This run uses the IHP SG13G2 PDK with a modified .lib file. The gates' delay, capacitance and power values were changed, so the results differ from those of the original IHP SG13G2. The other PDK files (.lef, .gds, wire RC) are unchanged.

===== config.mk =====
export PLATFORM = ihp-sg13g2
export DESIGN_NAME = sync_ptr_gray
export DESIGN_NICKNAME = d
export VERILOG_FILES = /design/src/rtl/sync_ptr_gray.sv
export SDC_FILE = /design/constraint.sdc
export NUM_CORES = 1
export LEC_CHECK = 0
export ABC_AREA = 0
export BUFFER_PORTS_ARGS = -buffer_cell sg13g2_buf_2
export CAP_MARGIN = 10
export CORE_AREA = 18 18 81 84
export DETAILED_ROUTE_END_ITERATION = 8
export DIE_AREA = 0 0 99 102
export GPL_TIMING_DRIVEN = 0
export LIB_FILES = /design/modified/sg13g2_stdcell_typ_1p20V_25C.lib
export PLACE_DENSITY_LB_ADDON = 0.1
export SKIP_CTS_REPAIR_TIMING = 1
export SLEW_MARGIN = 5
export SYNTH_ARGS = -nofsm -noshare
export SYNTH_HDL_FRONTEND = slang
export SYNTH_SLANG_ARGS = --single-unit

===== constraint.sdc =====
create_clock -name wclk -period 3.5 [get_ports wclk]
set_input_delay 0.525 -clock wclk [delete_from_list [all_inputs] [get_ports wclk]]
set_output_delay 0.525 -clock wclk [all_outputs]
set_load 0.005 [all_outputs]

===== src/rtl/sync_ptr_gray.sv =====
// Gray-pointer clock-domain-crossing synchroniser with registered binary view, update pulse and step delta.
// Optional Gray-step legality checker is compiled in when SYNC_PTR_CHECK_EN is defined.
module sync_ptr_gray #(
    parameter int unsigned ADDRSIZE = 4,
    parameter int unsigned STAGES   = 2
) (
    input  logic                wclk,
    input  logic                wrst_n,
    input  logic [ADDRSIZE:0]   rptr_gray,
    input  logic                err_clr,
    output logic [ADDRSIZE:0]   wq_rptr_gray,
    output logic [ADDRSIZE:0]   wq_rptr_bin,
    output logic                ptr_upd,
    output logic [ADDRSIZE:0]   ptr_delta,
    output logic                ptr_err
);

    localparam int unsigned PW = ADDRSIZE + 1;

    logic [PW-1:0] sync_q [STAGES];
    logic [PW-1:0] g_prev;
    logic [PW-1:0] bin_cur_c;
    logic [PW-1:0] bin_prev_c;
    logic          changed_c;

    function automatic logic [PW-1:0] gray2bin(input logic [PW-1:0] g);
        logic [PW-1:0] b;
        b[PW-1] = g[PW-1];
        for (int i = int'(PW) - 2; i >= 0; i--) begin
            b[i] = b[i+1] ^ g[i];
        end
        return b;
    endfunction

    // Synchroniser chain; the last stage is the destination-domain Gray pointer
    always_ff @(posedge wclk or negedge wrst_n) begin
        if (!wrst_n) begin
            for (int i = 0; i < int'(STAGES); i++) begin
                sync_q[i] <= '0;
            end
        end else begin
            sync_q[0] <= rptr_gray;
            for (int i = 1; i < int'(STAGES); i++) begin
                sync_q[i] <= sync_q[i-1];
            end
        end
    end

    assign wq_rptr_gray = sync_q[STAGES-1];

    assign bin_cur_c  = gray2bin(wq_rptr_gray);
    assign bin_prev_c = gray2bin(g_prev);
    assign changed_c  = (wq_rptr_gray != g_prev);

    // History, binary view, update pulse and modulo advance all land on the same edge
    always_ff @(posedge wclk or negedge wrst_n) begin
        if (!wrst_n) begin
            g_prev      <= '0;
            wq_rptr_bin <= '0;
            ptr_upd     <= 1'b0;
            ptr_delta   <= '0;
        end else begin
            g_prev      <= wq_rptr_gray;
            wq_rptr_bin <= bin_cur_c;
            ptr_upd     <= changed_c;
            ptr_delta   <= changed_c ? PW'(bin_cur_c - bin_prev_c) : '0;
        end
    end

`ifdef SYNC_PTR_CHECK_EN
    logic [PW-1:0] gdiff_c;
    logic          step_bad_c;

    // More than one bit set in the XOR means an illegal multi-bit Gray step
    assign gdiff_c    = wq_rptr_gray ^ g_prev;
    assign step_bad_c = ((gdiff_c & PW'(gdiff_c - PW'(1))) != '0);

    always_ff @(posedge wclk or negedge wrst_n) begin
        if (!wrst_n) begin
            ptr_err <= 1'b0;
        end else if (step_bad_c) begin
            ptr_err <= 1'b1;
        end else if (err_clr) begin
            ptr_err <= 1'b0;
        end
    end
`else
    logic err_clr_unused;

    assign err_clr_unused = err_clr;
    assign ptr_err        = 1'b0;
`endif

endmodule


===== ihp-sg13g2_excerpts/config.mk =====
# From ihp-sg13g2/config.mk (excerpt)
# The design's config.mk overrides what is set with ?=.
export DONT_USE_CELLS += \
sg13g2_lgcp_1 \
sg13g2_sighold \
sg13g2_slgcp_1 \
sg13g2_dfrbp_2
export IO_PLACER_V ?= Metal2
export IO_PLACER_H ?= Metal3
export MIN_ROUTING_LAYER    ?= Metal2
export MAX_ROUTING_LAYER    ?= Metal5

===== ihp-sg13g2_excerpts/tech.lef =====
# From ihp-sg13g2/lef/sg13g2_tech.lef (excerpt)
LAYER Metal1
  TYPE ROUTING ;
  DIRECTION HORIZONTAL ;
  PITCH 0.42 ;
  WIDTH 0.16 ;
END Metal1
LAYER Metal2
  TYPE ROUTING ;
  DIRECTION VERTICAL ;
  PITCH 0.48 ;
  WIDTH 0.20 ;
END Metal2
LAYER Metal3
  TYPE ROUTING ;
  DIRECTION HORIZONTAL ;
  PITCH 0.42 ;
  WIDTH 0.20 ;
END Metal3
LAYER Metal4
  TYPE ROUTING ;
  DIRECTION VERTICAL ;
  PITCH 0.48 ;
  WIDTH 0.20 ;
END Metal4
LAYER Metal5
  TYPE ROUTING ;
  DIRECTION HORIZONTAL ;
  PITCH 0.42 ;
  WIDTH 0.20 ;
END Metal5
# From ihp-sg13g2/lef/sg13g2_stdcell.lef (excerpt)
SITE CoreSite
  CLASS CORE ;
  SIZE 0.48 BY 3.78 ;
END CoreSite

===== ihp-sg13g2_excerpts/setRC.tcl =====
# From ihp-sg13g2/setRC.tcl (excerpt)
# kohm/um and pF/um, for estimates until the routed wires are extracted.
set_layer_rc -layer Metal2 -resistance 2.53519E-03 -capacitance 1.69121E-04
set_layer_rc -layer Metal3 -resistance 1.54329E-03 -capacitance 1.82832E-04
set_layer_rc -layer Metal4 -resistance 6.31424E-04 -capacitance 1.66454E-04
set_layer_rc -layer Metal5 -resistance 6.84051E-04 -capacitance 8.57431E-05
set_wire_rc -signal -resistance 2.07259E-03 -capacitance 1.73072E-04
set_wire_rc -clock -resistance 2.48603E-03 -capacitance 1.44812E-04

===== ihp-sg13g2_excerpts/modified/cells.lib =====
/* modified .lib: these are not the original PDK's values */
/* An excerpt, not the whole library; the values are the modified ones that the flow read. It holds,
   for a selection of cell families, the type with the most total area after synthesis of run 1. It
   also covers part of the worst setup path after synthesis of run 1. Some of that path's arcs have
   their delay table, with only the index points near the path's slews and loads. Where several
   tables fit an arc's edges, the slowest sets its delay; tables that set no delay on this path are
   left out. The other tables are samples, cut to their first index points. Everything else is left
   out. */
/* /design/modified/sg13g2_stdcell_typ_1p20V_25C.lib (modified) */
library (sg13g2_stdcell_typ_1p20V_25C) {
  delay_model : table_lookup;
  capacitive_load_unit (1,pf);
  leakage_power_unit : "1pW";
  time_unit : "1ns";
  voltage_unit : "1V";
  input_threshold_pct_fall : 50;
  input_threshold_pct_rise : 50;
  nom_voltage : 1.2;
  output_threshold_pct_fall : 50;
  output_threshold_pct_rise : 50;
  slew_lower_threshold_pct_fall : 20;
  slew_lower_threshold_pct_rise : 20;
  slew_upper_threshold_pct_fall : 80;
  slew_upper_threshold_pct_rise : 80;
  power_lut_template (POWER_7x7ds1) {
    variable_1 : input_transition_time;
    variable_2 : total_output_net_capacitance;
  }
  lu_table_template (TIMING_DELAY_7x7ds1) {
    variable_1 : input_net_transition;
    variable_2 : total_output_net_capacitance;
  }
  power_lut_template (passive_POWER_7x1ds1) {
    variable_1 : input_transition_time;
  }
  cell (sg13g2_a21o_1) {
    area : 12.7008;
    pin (X) {
      direction : "output";
      function : "((A1*A2)+B1)";
      max_capacitance : 0.3;
      timing () {
        related_pin : "A2";
        timing_sense : positive_unate;
        timing_type : combinational;
        when : "!B1";
        cell_fall (TIMING_DELAY_7x7ds1) {
          index_1 ("0.0186, 0.0966");
          index_2 ("0.001, 0.0234");
          values ( \
            "0.0703871, 0.115523", \
            "0.0922628, 0.137859" \
          );
        }
      }
    }
    pin (A1) {
      direction : "input";
      capacitance : 0.00385896;
    }
    pin (A2) {
      direction : "input";
      capacitance : 0.00398642;
    }
    pin (B1) {
      direction : "input";
      capacitance : 0.00373691;
    }
  }
  cell (sg13g2_a21oi_1) {
    area : 9.072;
    cell_leakage_power : 107.608;
    pin (Y) {
      direction : "output";
      function : "!((A1*A2)+B1)";
      max_capacitance : 0.3;
      internal_power () {
        related_pin : "B1";
        rise_power (POWER_7x7ds1) {
          index_1 ("0.0186, 0.0966");
          index_2 ("0.001, 0.0234");
          values ( \
            "0.00262369, 0.00314717", \
            "0.00255414, 0.00285601" \
          );
        }
      }
    }
    pin (A1) {
      direction : "input";
      capacitance : 0.00427977;
    }
    pin (A2) {
      direction : "input";
      capacitance : 0.00433028;
    }
    pin (B1) {
      direction : "input";
      capacitance : 0.00408717;
    }
  }
  cell (sg13g2_buf_1) {
    area : 7.2576;
    cell_leakage_power : 98.1821;
    pin (X) {
      direction : "output";
      function : "A";
      max_capacitance : 0.3;
    }
    pin (A) {
      direction : "input";
      capacitance : 0.00255763;
    }
  }
  cell (sg13g2_buf_4) {
    area : 14.5152;
    pin (X) {
      direction : "output";
      function : "A";
      max_capacitance : 1.2;
      timing () {
        related_pin : "A";
        timing_sense : positive_unate;
        timing_type : combinational;
        cell_rise (TIMING_DELAY_7x7ds1) {
          index_1 ("0.0186, 0.0966");
          index_2 ("0.001, 0.0936, 0.156");
          values ( \
            "0.0765317, 0.15819, 0.205734", \
            "0.121567, 0.204502, 0.251799" \
          );
        }
      }
    }
    pin (A) {
      direction : "input";
      capacitance : 0.00418343;
    }
  }
  cell (sg13g2_dfrbpq_1) {
    area : 48.9888;
    cell_leakage_power : 372.677;
    pin (Q) {
      direction : "output";
      function : "IQ";
      max_capacitance : 0.3;
      timing () {
        related_pin : "CLK";
        timing_sense : non_unate;
        timing_type : rising_edge;
        cell_rise (TIMING_DELAY_7x7ds1) {
          index_1 ("0.0186, 0.0966");
          index_2 ("0.001, 0.0234");
          values ( \
            "0.161001, 0.228203", \
            "0.199699, 0.267493" \
          );
        }
      }
    }
    pin (CLK) {
      direction : "input";
      capacitance : 0.00351749;
      internal_power () {
        rise_power (passive_POWER_7x1ds1) {
          index_1 ("0.0186, 0.0966");
          values ( \
            "0.010384, 0.0100209" \
          );
        }
      }
    }
    pin (D) {
      direction : "input";
      capacitance : 0.00180292;
    }
    pin (RESET_B) {
      direction : "input";
      capacitance : 0.00646006;
    }
    ff (IQ,IQN) {
      clear : "RESET_B'";
      clocked_on : "CLK";
      next_state : "D";
    }
  }
  cell (sg13g2_inv_1) {
    area : 5.4432;
    cell_leakage_power : 56.0728;
    pin (Y) {
      direction : "output";
      function : "!(A)";
      max_capacitance : 0.3;
    }
    pin (A) {
      direction : "input";
      capacitance : 0.00392841;
    }
  }
  cell (sg13g2_inv_4) {
    area : 10.8864;
    pin (Y) {
      direction : "output";
      function : "!(A)";
      max_capacitance : 1.2;
      timing () {
        related_pin : "A";
        timing_sense : negative_unate;
        timing_type : combinational;
        cell_fall (TIMING_DELAY_7x7ds1) {
          index_1 ("0.174, 0.3294");
          index_2 ("0.001, 0.0936");
          values ( \
            "0.0323465, 0.122818", \
            "0.0403824, 0.163989" \
          );
        }
      }
    }
    pin (A) {
      direction : "input";
      capacitance : 0.0153729;
    }
  }
  cell (sg13g2_mux4_1) {
    area : 38.1024;
    cell_leakage_power : 404.528;
    pin (X) {
      direction : "output";
      function : "(A0*(!S0*!S1))+(A1*(S0*!S1))+(A2*(!S0*S1))+(A3*(S0*S1))";
      max_capacitance : 0.3;
      timing () {
        related_pin : "A3";
        timing_sense : positive_unate;
        timing_type : combinational;
        cell_fall (TIMING_DELAY_7x7ds1) {
          index_1 ("0.0186, 0.0966, 0.174");
          index_2 ("0.001, 0.0234, 0.039");
          values ( \
            "0.185378, 0.272798, 0.316043", \
            "0.218406, 0.305675, 0.349197", \
            "0.245318, 0.333176, 0.376503" \
          );
        }
      }
    }
    pin (A0) {
      direction : "input";
      capacitance : 0.00292152;
    }
    pin (A1) {
      direction : "input";
      capacitance : 0.00289773;
    }
    pin (A2) {
      direction : "input";
      capacitance : 0.0029201;
    }
    pin (A3) {
      direction : "input";
      capacitance : 0.00298495;
    }
    pin (S0) {
      direction : "input";
      capacitance : 0.00866122;
    }
    pin (S1) {
      direction : "input";
      capacitance : 0.00526895;
    }
  }
  cell (sg13g2_nand2b_1) {
    area : 9.072;
    cell_leakage_power : 128.618;
    pin (Y) {
      direction : "output";
      function : "!(!A_N*B)";
      max_capacitance : 0.3;
    }
    pin (A_N) {
      direction : "input";
      capacitance : 0.00248882;
    }
    pin (B) {
      direction : "input";
      capacitance : 0.00335816;
    }
  }
  cell (sg13g2_nand3_1) {
    area : 9.072;
    pin (Y) {
      direction : "output";
      function : "!(A*B*C)";
      max_capacitance : 0.3;
      timing () {
        related_pin : "B";
        timing_sense : negative_unate;
        timing_type : combinational;
        cell_fall (TIMING_DELAY_7x7ds1) {
          index_1 ("0.0186, 0.0966");
          index_2 ("0.001, 0.0234");
          values ( \
            "0.0346546, 0.122618", \
            "0.0515456, 0.144992" \
          );
        }
      }
    }
    pin (A) {
      direction : "input";
      capacitance : 0.00319654;
    }
    pin (B) {
      direction : "input";
      capacitance : 0.00334053;
    }
    pin (C) {
      direction : "input";
      capacitance : 0.00330688;
    }
  }
  cell (sg13g2_nor4_1) {
    area : 10.8864;
    cell_leakage_power : 70.8309;
    pin (Y) {
      direction : "output";
      function : "!(A+B+C+D)";
      max_capacitance : 0.3;
      timing () {
        related_pin : "A";
        timing_sense : negative_unate;
        timing_type : combinational;
        cell_rise (TIMING_DELAY_7x7ds1) {
          index_1 ("0.0186, 0.0966, 0.174");
          index_2 ("0.001, 0.0234");
          values ( \
            "0.0869025, 0.286952", \
            "0.105871, 0.306505", \
            "0.118509, 0.320986" \
          );
        }
      }
    }
    pin (A) {
      direction : "input";
      capacitance : 0.00301662;
    }
    pin (B) {
      direction : "input";
      capacitance : 0.00303303;
    }
    pin (C) {
      direction : "input";
      capacitance : 0.00300205;
    }
    pin (D) {
      direction : "input";
      capacitance : 0.00286092;
    }
  }
  cell (sg13g2_o21ai_1) {
    area : 9.072;
    cell_leakage_power : 93.7136;
    pin (Y) {
      direction : "output";
      function : "!((A1+A2)*B1)";
      max_capacitance : 0.3;
      timing () {
        related_pin : "A1";
        timing_sense : negative_unate;
        timing_type : combinational;
        cell_rise (TIMING_DELAY_7x7ds1) {
          index_1 ("0.0186, 0.0966");
          index_2 ("0.001, 0.0234, 0.039");
          values ( \
            "0.0588205, 0.196792, 0.291266", \
            "0.0839065, 0.225308, 0.320031" \
          );
        }
      }
    }
    pin (A1) {
      direction : "input";
      capacitance : 0.00475389;
    }
    pin (A2) {
      direction : "input";
      capacitance : 0.00471025;
    }
    pin (B1) {
      direction : "input";
      capacitance : 0.00452558;
    }
  }
  cell (sg13g2_or3_1) {
    area : 12.7008;
    cell_leakage_power : 99.9769;
    pin (X) {
      direction : "output";
      function : "(A+B+C)";
      max_capacitance : 0.3;
      timing () {
        related_pin : "A";
        timing_sense : positive_unate;
        timing_type : combinational;
        cell_rise (TIMING_DELAY_7x7ds1) {
          index_1 ("0.174, 0.3294");
          index_2 ("0.001, 0.0234, 0.039");
          values ( \
            "0.145231, 0.220579, 0.268138", \
            "0.18971, 0.267862, 0.315042" \
          );
        }
      }
    }
    pin (A) {
      direction : "input";
      capacitance : 0.00345033;
    }
    pin (B) {
      direction : "input";
      capacitance : 0.00336175;
    }
    pin (C) {
      direction : "input";
      capacitance : 0.0031961;
    }
  }
  cell (sg13g2_tielo) {
    area : 7.2576;
    cell_leakage_power : 35.2873;
    pin (L_LO) {
      direction : "output";
      function : "0";
    }
  }
  cell (sg13g2_xnor2_1) {
    area : 14.5152;
    cell_leakage_power : 177.238;
    pin (Y) {
      direction : "output";
      function : "!(A^B)";
      max_capacitance : 0.3;
      timing () {
        related_pin : "A";
        timing_sense : non_unate;
        timing_type : combinational;
        cell_rise (TIMING_DELAY_7x7ds1) {
          index_1 ("0.0186, 0.0966");
          index_2 ("0.0234, 0.039");
          values ( \
            "0.195736, 0.290164", \
            "0.229512, 0.324323" \
          );
        }
      }
      internal_power () {
        related_pin : "B";
        rise_power (POWER_7x7ds1) {
          index_1 ("0.0186, 0.0966");
          index_2 ("0.001, 0.0234");
          values ( \
            "0.00676146, 0.00673336", \
            "0.00647485, 0.00660885" \
          );
        }
      }
    }
    pin (A) {
      direction : "input";
      capacitance : 0.00618397;
    }
    pin (B) {
      direction : "input";
      capacitance : 0.00559714;
    }
  }
}

# results with the modified .lib
## After elaboration in Yosys (flattened, before gate mapping)

Index checks and enable logic that the tools add are counted.
W data, S select, Z words.

| storage, ports and cells | value |
|---|---|
| register bits after elaboration | 26 |
| logic and storage cells | 17 |
| output and inout bits | 17 |

| cells by class | value |
|---|---|
| mux-type cells | 1 |
| bitwise gates (word level) | 8 |
| equal/unequal tests | 1 |
| add/subtract/negate cells | 1 |

Operators by type and width:

| kind | number |
|---|---|
| $xor A1 B1 Y1 | 8 |
| $mux W5 | 1 |
| $ne A5 B5 Y1 | 1 |
| $sub A5 B5 Y5 | 1 |

## Logic depth before layout (Yosys ltp)

Gate-level depths: netlist of run 1.

| depth | value |
|---|---|
| depth in word-level cells | 6 |
| mapped depth | 8 |
| mapped depth without buffers | 7 |

## Least setup slack after synthesis of run 1

No wires, ideal clock.

| timing path | value |
|---|---|
| kind | reg-to-reg |
| start point | register sync_q, in the netlist wq_rptr_gray[4] |
| end point | register ptr_delta[3] |
| required time | 3.372 ns |
| stages on the path, launching flop included | 9 |
| path buffers | 1 |
| data arrival time | 1.423 ns |
| library setup time | 0.128 ns |
| setup slack | 1.949 ns |
| cells stage by stage | dfrbpq_1 > xnor2_1 > inv_4 > xnor2_1 > or3_1 > buf_4 > nand3_1 > a21o_1 > mux4_1 |

| between the ends | value |
|---|---|
| longest elaborated chain between the ends | 6 |
| elaborated cells between the ends (all ways) | 7 |

Ends and longest elaborated chain:

| item | line | source |
|---|---|---|
| start: declaration | 20 | `logic [PW-1:0] sync_q [STAGES];` |
| start signal: indexed assignment | 44 | `sync_q[i] <= sync_q[i-1];` |
| $xor A1 B1 Y1 * | 30 | `b[i] = b[i+1] ^ g[i];` |
| named net bin_cur_c[3] | 22 | `logic [PW-1:0] bin_cur_c;` |
| $xor A1 B1 Y1 * (2 in series) | 30 |  |
| named net bin_cur_c[1] | 22 |  |
| $xor A1 B1 Y1 | 30 |  |
| $sub A5 B5 Y5 * | 66 | `ptr_delta <= changed_c ? PW'(bin_cur_c - bin_prev_c) : '0;` |
| $mux W5 * | 66 |  |
| end signal: assignment | 66 |  |
| end: declaration | 14 | `output logic [ADDRSIZE:0] ptr_delta,` |

The timed path passes the listed nets; every way through them passes the cells marked *.

## Final worst setup path of run 1

| timing path | value |
|---|---|
| start point | register sync_q, in the netlist wq_rptr_gray[3] |
| end point | register ptr_delta[3] |

The elaborated chain is that of the path after synthesis.

## The excerpt's cells in the synthesized netlist of run 1

Cells by type:

| cell type | number | total area (um^2) |
|---|---|---|
| dfrbpq_1 | 25 | 1224.7 |
| xnor2_1 | 15 | 217.7 |
| a21oi_1 | 6 | 54.4 |
| buf_1 | 7 | 50.8 |
| nand2b_1 | 5 | 45.4 |
| nor4_1 | 4 | 43.5 |
| mux4_1 | 1 | 38.1 |
| o21ai_1 | 3 | 27.2 |
| a21o_1 | 2 | 25.4 |
| nand3_1 | 2 | 18.1 |
| inv_1 | 3 | 16.3 |
| buf_4 | 1 | 14.5 |
| or3_1 | 1 | 12.7 |
| inv_4 | 1 | 10.9 |
| tielo | 1 | 7.3 |
| types not in the excerpt (10) | 23 | 270.3 |
| total | 100 | 2077.5 |

## Cell delays on the worst setup path before layout of run 1

No wires, ideal clock.

| launch | value |
|---|---|
| kind | reg-to-reg |
| clock arrival at the launching flip-flop | 0.0000 ns |

Arcs:

| cell type | arc | edge in and out | input transition (ns) | fanout | load capacitance (pF) | arc delay (ns) | arrival at the output (ns) |
|---|---|---|---|---|---|---|---|
| dfrbpq_1 | CLK -> Q | rise -> rise | 0.0000 | 4 | 0.0168 | 0.1991 | 0.1991 |
| xnor2_1 | A -> Y | rise -> rise | 0.0802 | 4 | 0.0300 | 0.2625 | 0.4616 |
| inv_4 | A -> Y | rise -> fall | 0.2873 | 8 | 0.0308 | 0.0751 | 0.5368 |
| xnor2_1 | A -> Y | fall -> rise | 0.0571 | 6 | 0.0278 | 0.2391 | 0.7758 |
| or3_1 | A -> X | rise -> rise | 0.2692 | 1 | 0.0044 | 0.1840 | 0.9598 |
| buf_4 | A -> X | rise -> rise | 0.0409 | 7 | 0.0280 | 0.1133 | 1.0732 |
| nand3_1 | B -> Y | rise -> fall | 0.0491 | 2 | 0.0083 | 0.0707 | 1.1439 |
| a21o_1 | A2 -> X | fall -> fall | 0.0761 | 1 | 0.0029 | 0.0904 | 1.2343 |
| mux4_1 | A3 -> X | fall -> fall | 0.0195 | 1 | 0.0018 | 0.1890 | 1.4233 |

| end of the path | value |
|---|---|
| data arrival time | 1.4233 ns |
| required time | 3.3722 ns |
| setup slack | 1.9489 ns |

# results with the modified .lib
==> metrics.txt, run 1 <==
Clock Skews=3.94 ps; Synth top cells by count=dfrbpq_1, xnor2_1, buf_1, a21oi_1, nand2b_1; FF-to-FF setup slack=about 1700 ps; max-fanout violation count=0; share of layout cells above drive strength 1=0.222; Register Area=between 1000 and 1500 µm²; global route overflow=0; fillers=218; xor and xnor fraction of the mapped netlist area=0.133; IO Port Bufs=22; max-cap check violation count=0; Yosys Warn Count=1; via count=772; pin count of the biggest net entering global routing=9; top-count cell post-synth=dfrbpq_1; mux share of post-synthesis cell area=0.0358; clock root cell=buf_2; All-Layer GR Usage=0.0465; Hold Fails Final Rpt=0; Routed wire per std cell=22.6 µm; Synth top area share=0.590; Tmin final=1790 ps; Post-DP Area=around 2300 µm²; Hold Crit Class=register to register; top cell type by total area after synthesis=dfrbpq_1; largest family of logic cells by synthesized area=XOR/XNOR gates; CP startpoint kind=register; crit-path max FO=8; synth top area cells=dfrbpq_1, xnor2_1, xor2_1, a21oi_1, buf_1; worst setup margin=about 1700 ps; antenna violations before repair=0; CP Data Arrival Time=about 1900 ps; Final Max Tran Viols=0; FF+latch count, synth=25; vias in the first global route=783; top_reg_cell synth=dfrbpq_1; required time worst endpoint=3630 ps; # setup viols final=0; post-route setup TNS=0 ps; DRC Markers=0; RSZ-0062 raised after global routing=no; period utilization=0.511; core area=4010 µm²; Post-Layout Cell Count=around 140; total wire length=roughly 3000 µm; max_slew headroom=0.862; clk buf depth=2; Crit Path Category=register to register; simple-gate share of the synthesized area=0.105; placed insts=127; hpwl dp=roughly 2400 µm; CTS tree=done; n_taps=0; Least-Margin Pin Slew=345 ps; LEAKAGE=approximately 76 nW; Post-Synthesis Cells=100; Clk pin slew, worst setup/hold paths=90 ps; first-pass iteration count of the detailed router=4; maximum vdd ir drop=between 0.0015 and 0.002 V; Iter 0 DRT Violations=110; DR vias/cell=~5.7; post-synthesis compound-gate area fraction=0.0777; die height=102 µm; Final nets=between 100 and 150; die span in x=99 µm; Post-Syn Nets=108; Initial Util=0.518; register area share after synthesis=0.590; multi-input logic area=between 700 and 800 µm²; Unique masters post-synth=25; Critical Path Sink Type=register; Mapped Area=around 2100 µm²; row cnt=17; clk sinks=25; first-pass GRT wire length=4960 µm; Synth Area per Inst=just over 20 µm²; Final Wtd Congestion=0.473; H-tree Lvls=2; pre-CTS setup slack=roughly 1700 ps; n_diodes=0; Clock Latency Late Sink=roughly 230 ps; Die Footprint=10100 µm²; outcome=complete, no violations; Final Instance Area=2380 µm²; total CTS buffers=5; fmax=0.559 GHz; Detail Route Antenna Nets=0; Pwr Density=254 nW/µm²; Power Total=slightly above 0.6 mW; area delta synth->final=14.3%; Fin Hold WS=217 ps; Final Core Density=0.592; I/O pins=25
## registers in the layout (all words and copies together) (netlist names)
name and flops:
wq_rptr_bin 4, sync_q 5, wq_rptr_gray 5, ptr_upd 1, ptr_delta 5, g_prev 5
## layer usage
layer / GRT usage / vias up / wire length (µm)
Metal5: 0 / - / 0
Metal4: 0.00470 / 0 / 199
Metal3: 0.0673 / 32 / 1280
Metal2: 0.120 / 316 / 1570
Metal1: - / 424 / -
## cells in the final DEF, fill, tap and decap left out, drive strengths merged, types with 4 or more instances in the layout
cell / n
nand2b: 5
a21oi: 6
xor2: 4
nor4: 4
dfrbpq: 25
nand2: 4
xnor2: 15
buf: 41
inv: 7
## final timing paths
path                                            from                   endpoint  cells past startpoint
min in group asynchronous                     wrst_n   wq_rptr_bin[2]$_DFF_PN0_                      2
setup reg to reg           wq_rptr_gray[3]$_DFF_PN0_     ptr_delta[3]$_DFF_PN0_                      8
hold reg to reg                  sync_q[8]$_DFF_PN0_  wq_rptr_gray[3]$_DFF_PN0_                      0
max in group asynchronous                     wrst_n        sync_q[7]$_DFF_PN0_                      3
setup / recovery           wq_rptr_gray[3]$_DFF_PN0_     ptr_delta[3]$_DFF_PN0_                      8
hold / removal                   sync_q[8]$_DFF_PN0_  wq_rptr_gray[3]$_DFF_PN0_                      0
## power breakdown
part / internal (mW) / switching (mW) / total (mW)
Clock: 0.0325 / 0.0672 / 0.0997
Combinational: 0.0508 / 0.0508 / 0.102
Sequential: 0.393 / 0.00975 / 0.403
## cells by family after synthesis
kind of cell / after synthesis
AO/OA/AOI/OAI: 15
XOR/XNOR: 19
buffers and inverters: 13
flip-flops: 25
multiplexers: 3
other: 1
AND/OR/NAND/NOR: 24
## final cells by class
| class | count | area share |
|---|---|---|
| clock buffer | 5 | 0.0191 |
| tie | 1 | 0.00306 |
| timing repair buffer | 27 | 0.0993 |
| inverter | 4 | 0.0115 |
| sequential | 25 | 0.516 |
| buffer | 9 | 0.0374 |
| multi-input combinational | 61 | 0.307 |
| clock inverter | 3 | 0.00688 |
## critical path, stage by stage (launching register included)
cell and delay, ps:
dfrbpq_1 260, xnor2_1 320, inv_4 100, xnor2_1 300, or3_1 210, buf_4 120
nand3_1 80, a21o_1 100, mux4_1 190
Note: power is estimated with default switching activity, not from simulation.
==> inputs of run 2 (changes only) <==
CORE_AREA = 18 18 85 88   (was 18 18 81 84)
DIE_AREA = 0 0 103 106   (was 0 0 99 102)
clock period = 1.4 ns   (was 3.5 ns; I/O delays follow)
# results with the modified .lib
==> run 2 against run 1 <==
  * Clock skew rose by 1.3 ps
  * Global-route usage fell by 0.22 points
  * Utilization is 3.6 points lower
  * Critical path type unchanged
  * Highest routed layer unchanged
==> metrics.txt, run 2 (same netlist as run 1, synthesis figures left out) <==
outcome=complete, no violations; most frequent cells in the layout=buf_2, buf_1, dfrbpq_1; fmax=0.740 GHz; row cnt=18; total CTS buffers=5; DRC Markers=0; hpwl dp=approximately 2400 µm; pin count of the biggest net entering global routing=9; I/O pins=25; crit-path max FO=8; worst setup margin=48.8 ps; Clk pin slew, worst setup/hold paths=~90 ps; Detail Route Antenna Nets=0; share of layout cells above drive strength 1=0.253; Routed wire per std cell=22.8 µm; Hold Crit Class=input pin to register; Post-Layout Cell Count=150; Hold Crit Depth=1; post-route setup TNS=0 ps; IO Port Bufs=22; first-pass GRT wire length=~5200 µm; Hold Fails Final Rpt=0; Critical Path Sink Type=register; Pwr Density=611 nW/µm²; Fin Hold WS=60.9 ps; Iter 0 DRT Violations=between 70 and 80; LEAKAGE=~90 nW; All-Layer GR Usage=0.0443; Final Max Tran Viols=0; Final Wtd Congestion=~0.47; max-fanout violation count=0; R2R depth=9; H-tree Lvls=2; Least-Margin Pin Slew=288 ps; global route overflow=0; required time worst endpoint=1520 ps; max-cap check violation count=0; antenna violations before repair=0; Power Total=1.54 mW; die span in x=just over 100 µm; Clock Latency Late Sink=~230 ps; via count=861; most common cell after layout, fill and taps aside=buf_2; maximum vdd ir drop=0.00377 V; clk sinks=25; vias in the first global route=around 800; die height=106 µm; Crit Path Category=register to register; DR vias/cell=between 5 and 6; total wire length=around 3400 µm; n_diodes=0; core area=roughly 4500 µm²; n_taps=0; # setup viols final=0; clock root cell=buf_2; Final nets=157; Die Footprint=10900 µm²; first-pass iteration count of the detailed router=4; pre-CTS setup slack=-287 ps; Clock Skews=5.23 ps; period utilization=0.965; CP startpoint kind=register; CTS tree=done; area delta synth->final=21.6%; placed insts=127; Initial Util=0.458; max_slew headroom=0.885; CP Data Arrival Time=1470 ps; clk buf depth=2; Tmin final=1350 ps
## run 2: changes by cell type in the layout (fill, tap and decap cells not counted)
| cell | delta |
|---|---|
| a21oi_1 | -2 |
| a21oi_2 | +2 |
| buf_1 | +14 |
| buf_8 | +1 |
| dfrbpq_1 | -4 |
| dfrbpq_2 | +4 |
| nor3_1 | -1 |
| nor3_2 | +1 |
## run 2: routing by layer
metal,track usage,vias up,wire [µm]
Metal5,0,-,0
Metal4,0.00327,0,171
Metal3,0.0633,27,1400
Metal2,0.120,381,1850
Metal1,-,453,-
## run 2: report_power, final
| part | total (mW) | switching, mW | internal [mW] |
|---|---|---|---|
| combinational | 0.284 | 0.139 | 0.145 |
| clock | 0.249 | 0.168 | 0.0812 |
| sequential | 1.01 | 0.0243 | 0.985 |
## run 2: area by class of cell
type                            instances  area (µm²)
Fill cell                             258        2010
Sequential cell                        25        1230
Multi-Input combinational cell         61         748
Timing Repair Buffer                   42         352
Buffer                                  9        98.0
Clock buffer                            5        45.4
Inverter                                4        27.2
Clock inverter                          3        16.3
Tie cell                                1        7.26
## run 2: stage by stage
step | cell area [µm²] | util
6_report | 2530 | 0.556
4_1_cts | 2390 | 0.526
3_3_place_gp | 2290 | 0.504
2_1_floorplan | 2090 | -
5_1_grt | 2530 | 0.556
3_5_place_dp | 2330 | 0.512
## run 2: worst max-delay path, stage by stage (launching register included)
cell	delay, ps
dfrbpq_2	220
buf_8	80
buf_4	100
or2_1	140
a221oi_1	230
buf_1	150
nor4_1	50
o21ai_1	100
a22oi_1	60
xor2_1	110
## run 2: final timing paths
check | start | to | slack (ps)
max in group asynchronous | wrst_n | sync_q[9]$_DFF_PN0_ | 670
max | g_prev[2]$_DFF_PN0_ | ptr_delta[4]$_DFF_PN0_ | 50
max reg2reg | g_prev[2]$_DFF_PN0_ | ptr_delta[4]$_DFF_PN0_ | 50
min in group asynchronous | wrst_n | ptr_delta[4]$_DFF_PN0_ | 370
min reg2reg | sync_q[7]$_DFF_PN0_ | wq_rptr_gray[2]$_DFF_PN0_ | 210
min | rptr_gray[2] | sync_q[7]$_DFF_PN0_ | 60
==> inputs of run 3 (changes only) <==
HOLD_SLACK_MARGIN = 0.12   (was default)
# results with the modified .lib
==> run 3 against run 2 <==
  * Sequential cell count unchanged
  * Wire length is essentially flat
  * Sequential share of layout area shrank 1.5 points
  * Critical path type unchanged
  * Non-clock buffer count rose by 5
  * Global-route usage is the same
  * Combinational power increased by 3%
  * Critical path depth is the same
  * Critical endpoint unchanged
  * Maximum frequency is 0.69% higher
  * Cell count is 3.3% higher
  * First-iteration DRC count is 23% higher
  * Sequential power barely moved
  * Utilization is 1.8 points higher
==> metrics.txt, run 3 (same netlist as run 1, synthesis figures left out) <==
total CTS buffers=5; Crit Path Category=register to register; pin count of the biggest net entering global routing=9; Tmin final=1340 ps; Final Wtd Congestion=0.473; Final Max Tran Viols=0; period utilization=0.959; n_diodes=0; maximum vdd ir drop=0.00378 V; CTS tree=done; fillers=255; total wire length=3420 µm; Least-Margin Pin Slew=289 ps; Initial Util=0.458; Metal3 WL=1380 µm; Hold Crit Class=register to register; max-fanout violation count=0; Final Instance Area=2610 µm²; required time worst endpoint=roughly 1500 ps; most frequent cells in the layout=buf_2, buf_1, dfrbpq_1; most common cell after layout, fill and taps aside=buf_2; crit-path max FO=8; Metal2 wire length=approximately 1800 µm; Hold Crit Depth=0; worst path cell trace=buf_8 > buf_4 > or2_1 > a221oi_1 > buf_1 > nor4_1 > o21ai_1 > a22oi_1 > xor2_1; Worst path top cell family by delay=compound AO/OA/AOI/OAI gates; via count=869; antenna violations before repair=0; DRC Markers=0; vias in the first global route=816; All-Layer GR Usage=0.0443; Metal4 Wirelength=slightly below 200 µm; worst setup margin=58.0 ps; outcome=complete, no violations; global route overflow=0; clk sinks=25; I/O pins=25; fmax=0.745 GHz; die span in x=103 µm; area delta synth->final=25.5%; # setup viols final=0; max-cap check violation count=0; max_slew headroom=0.885; Routed wire per std cell=22.1 µm; n_taps=0; placed insts=127; Die Footprint=10900 µm²; H-tree Lvls=2; CP startpoint kind=register; Iter 0 DRT Violations=90; DR vias/cell=5.61; Clk pin slew, worst setup/hold paths=90 ps; crit-path max cell delay=between 200 and 250 ps; hpwl dp=2370 µm; core area=4540 µm²; LEAKAGE=roughly 90 nW; clk buf depth=2; CP Depth=9; Clock Latency Late Sink=between 200 and 250 ps; Crit-path slowest cell=dfrbpq_2; R2R depth=9; first-pass iteration count of the detailed router=4; CP Buf/Inv Count=3; Hold Fails Final Rpt=0; die height=106 µm; Clock Skews=5.14 ps; row cnt=18; multi-input logic area=748 µm²; CP Data Arrival Time=1460 ps; Post-DP Area=2330 µm²; first-pass GRT wire length=approximately 5200 µm; Final nets=roughly 160; Register Area=1230 µm²; Pwr Density=around 600 nW/µm²; Post-Layout Cell Count=155; Critical Path Sink Type=register; pre-CTS setup slack=-287 ps; IO Port Bufs=22; Detail Route Antenna Nets=0; clock root cell=buf_2; share of layout cells above drive strength 1=0.245
## run 3: path summary, 6_finish.rpt
| check | start | end | slack, ps |
|---|---|---|---|
| max | g_prev[2]$_DFF_PN0_ | ptr_delta[4]$_DFF_PN0_ | 60 |
| min | sync_q[7]$_DFF_PN0_ | wq_rptr_gray[2]$_DFF_PN0_ | 210 |
| max reg2reg | g_prev[2]$_DFF_PN0_ | ptr_delta[4]$_DFF_PN0_ | 60 |
| min reg2reg | sync_q[7]$_DFF_PN0_ | wq_rptr_gray[2]$_DFF_PN0_ | 210 |
| max in group asynchronous | wrst_n | sync_q[7]$_DFF_PN0_ | 670 |
| min in group asynchronous | wrst_n | ptr_delta[4]$_DFF_PN0_ | 370 |
## run 3: layout make-up
type | count | share of cell area
flip-flops and latches | 25 | 0.473
multi-input cells | 61 | 0.287
repair buffers | 47 | 0.166
plain buffers | 9 | 0.0376
clock buffers | 5 | 0.0174
inverters | 4 | 0.0104
clock inverters | 3 | 0.00626
tie cells | 1 | 0.00278
## run 3: through the flow
| step | hold slack (ps) | power, mW | utilization | setup TNS [ps] |
|---|---|---|---|---|
| global placement | 191 | 1.28 | 0.504 | -491 |
| detailed placement | 193 | 1.29 | 0.512 | -532 |
| CTS | 48.0 | 1.53 | 0.526 | -602 |
| finish | 215 | 1.55 | 0.574 | 0 |
| global route | 222 | 1.62 | 0.574 | -52.9 |
| floorplan | 191 | 1.18 | - | -85.0 |
## run 3: power by group
part	switching [mW]	internal (mW)	total, mW
Combinational	0.139	0.153	0.292
Sequential	0.0243	0.985	1.01
Clock	0.168	0.0812	0.249
## run 3: routing by layer
layer	track usage	vias to the layer above	share of wire
Metal1	-	463	-
Metal2	0.120	377	0.54
Metal3	0.0633	29	0.40
Metal4	0.00327	0	0.056
Metal5	0	-	0
## run 3: worst register-to-register path, stage by stage (launching register included)
cell and delay, ps:
dfrbpq_2 220, buf_8 80, buf_4 100, or2_1 140, a221oi_1 220, buf_1 140, nor4_1 50, o21ai_1 100
a22oi_1 60, xor2_1 110
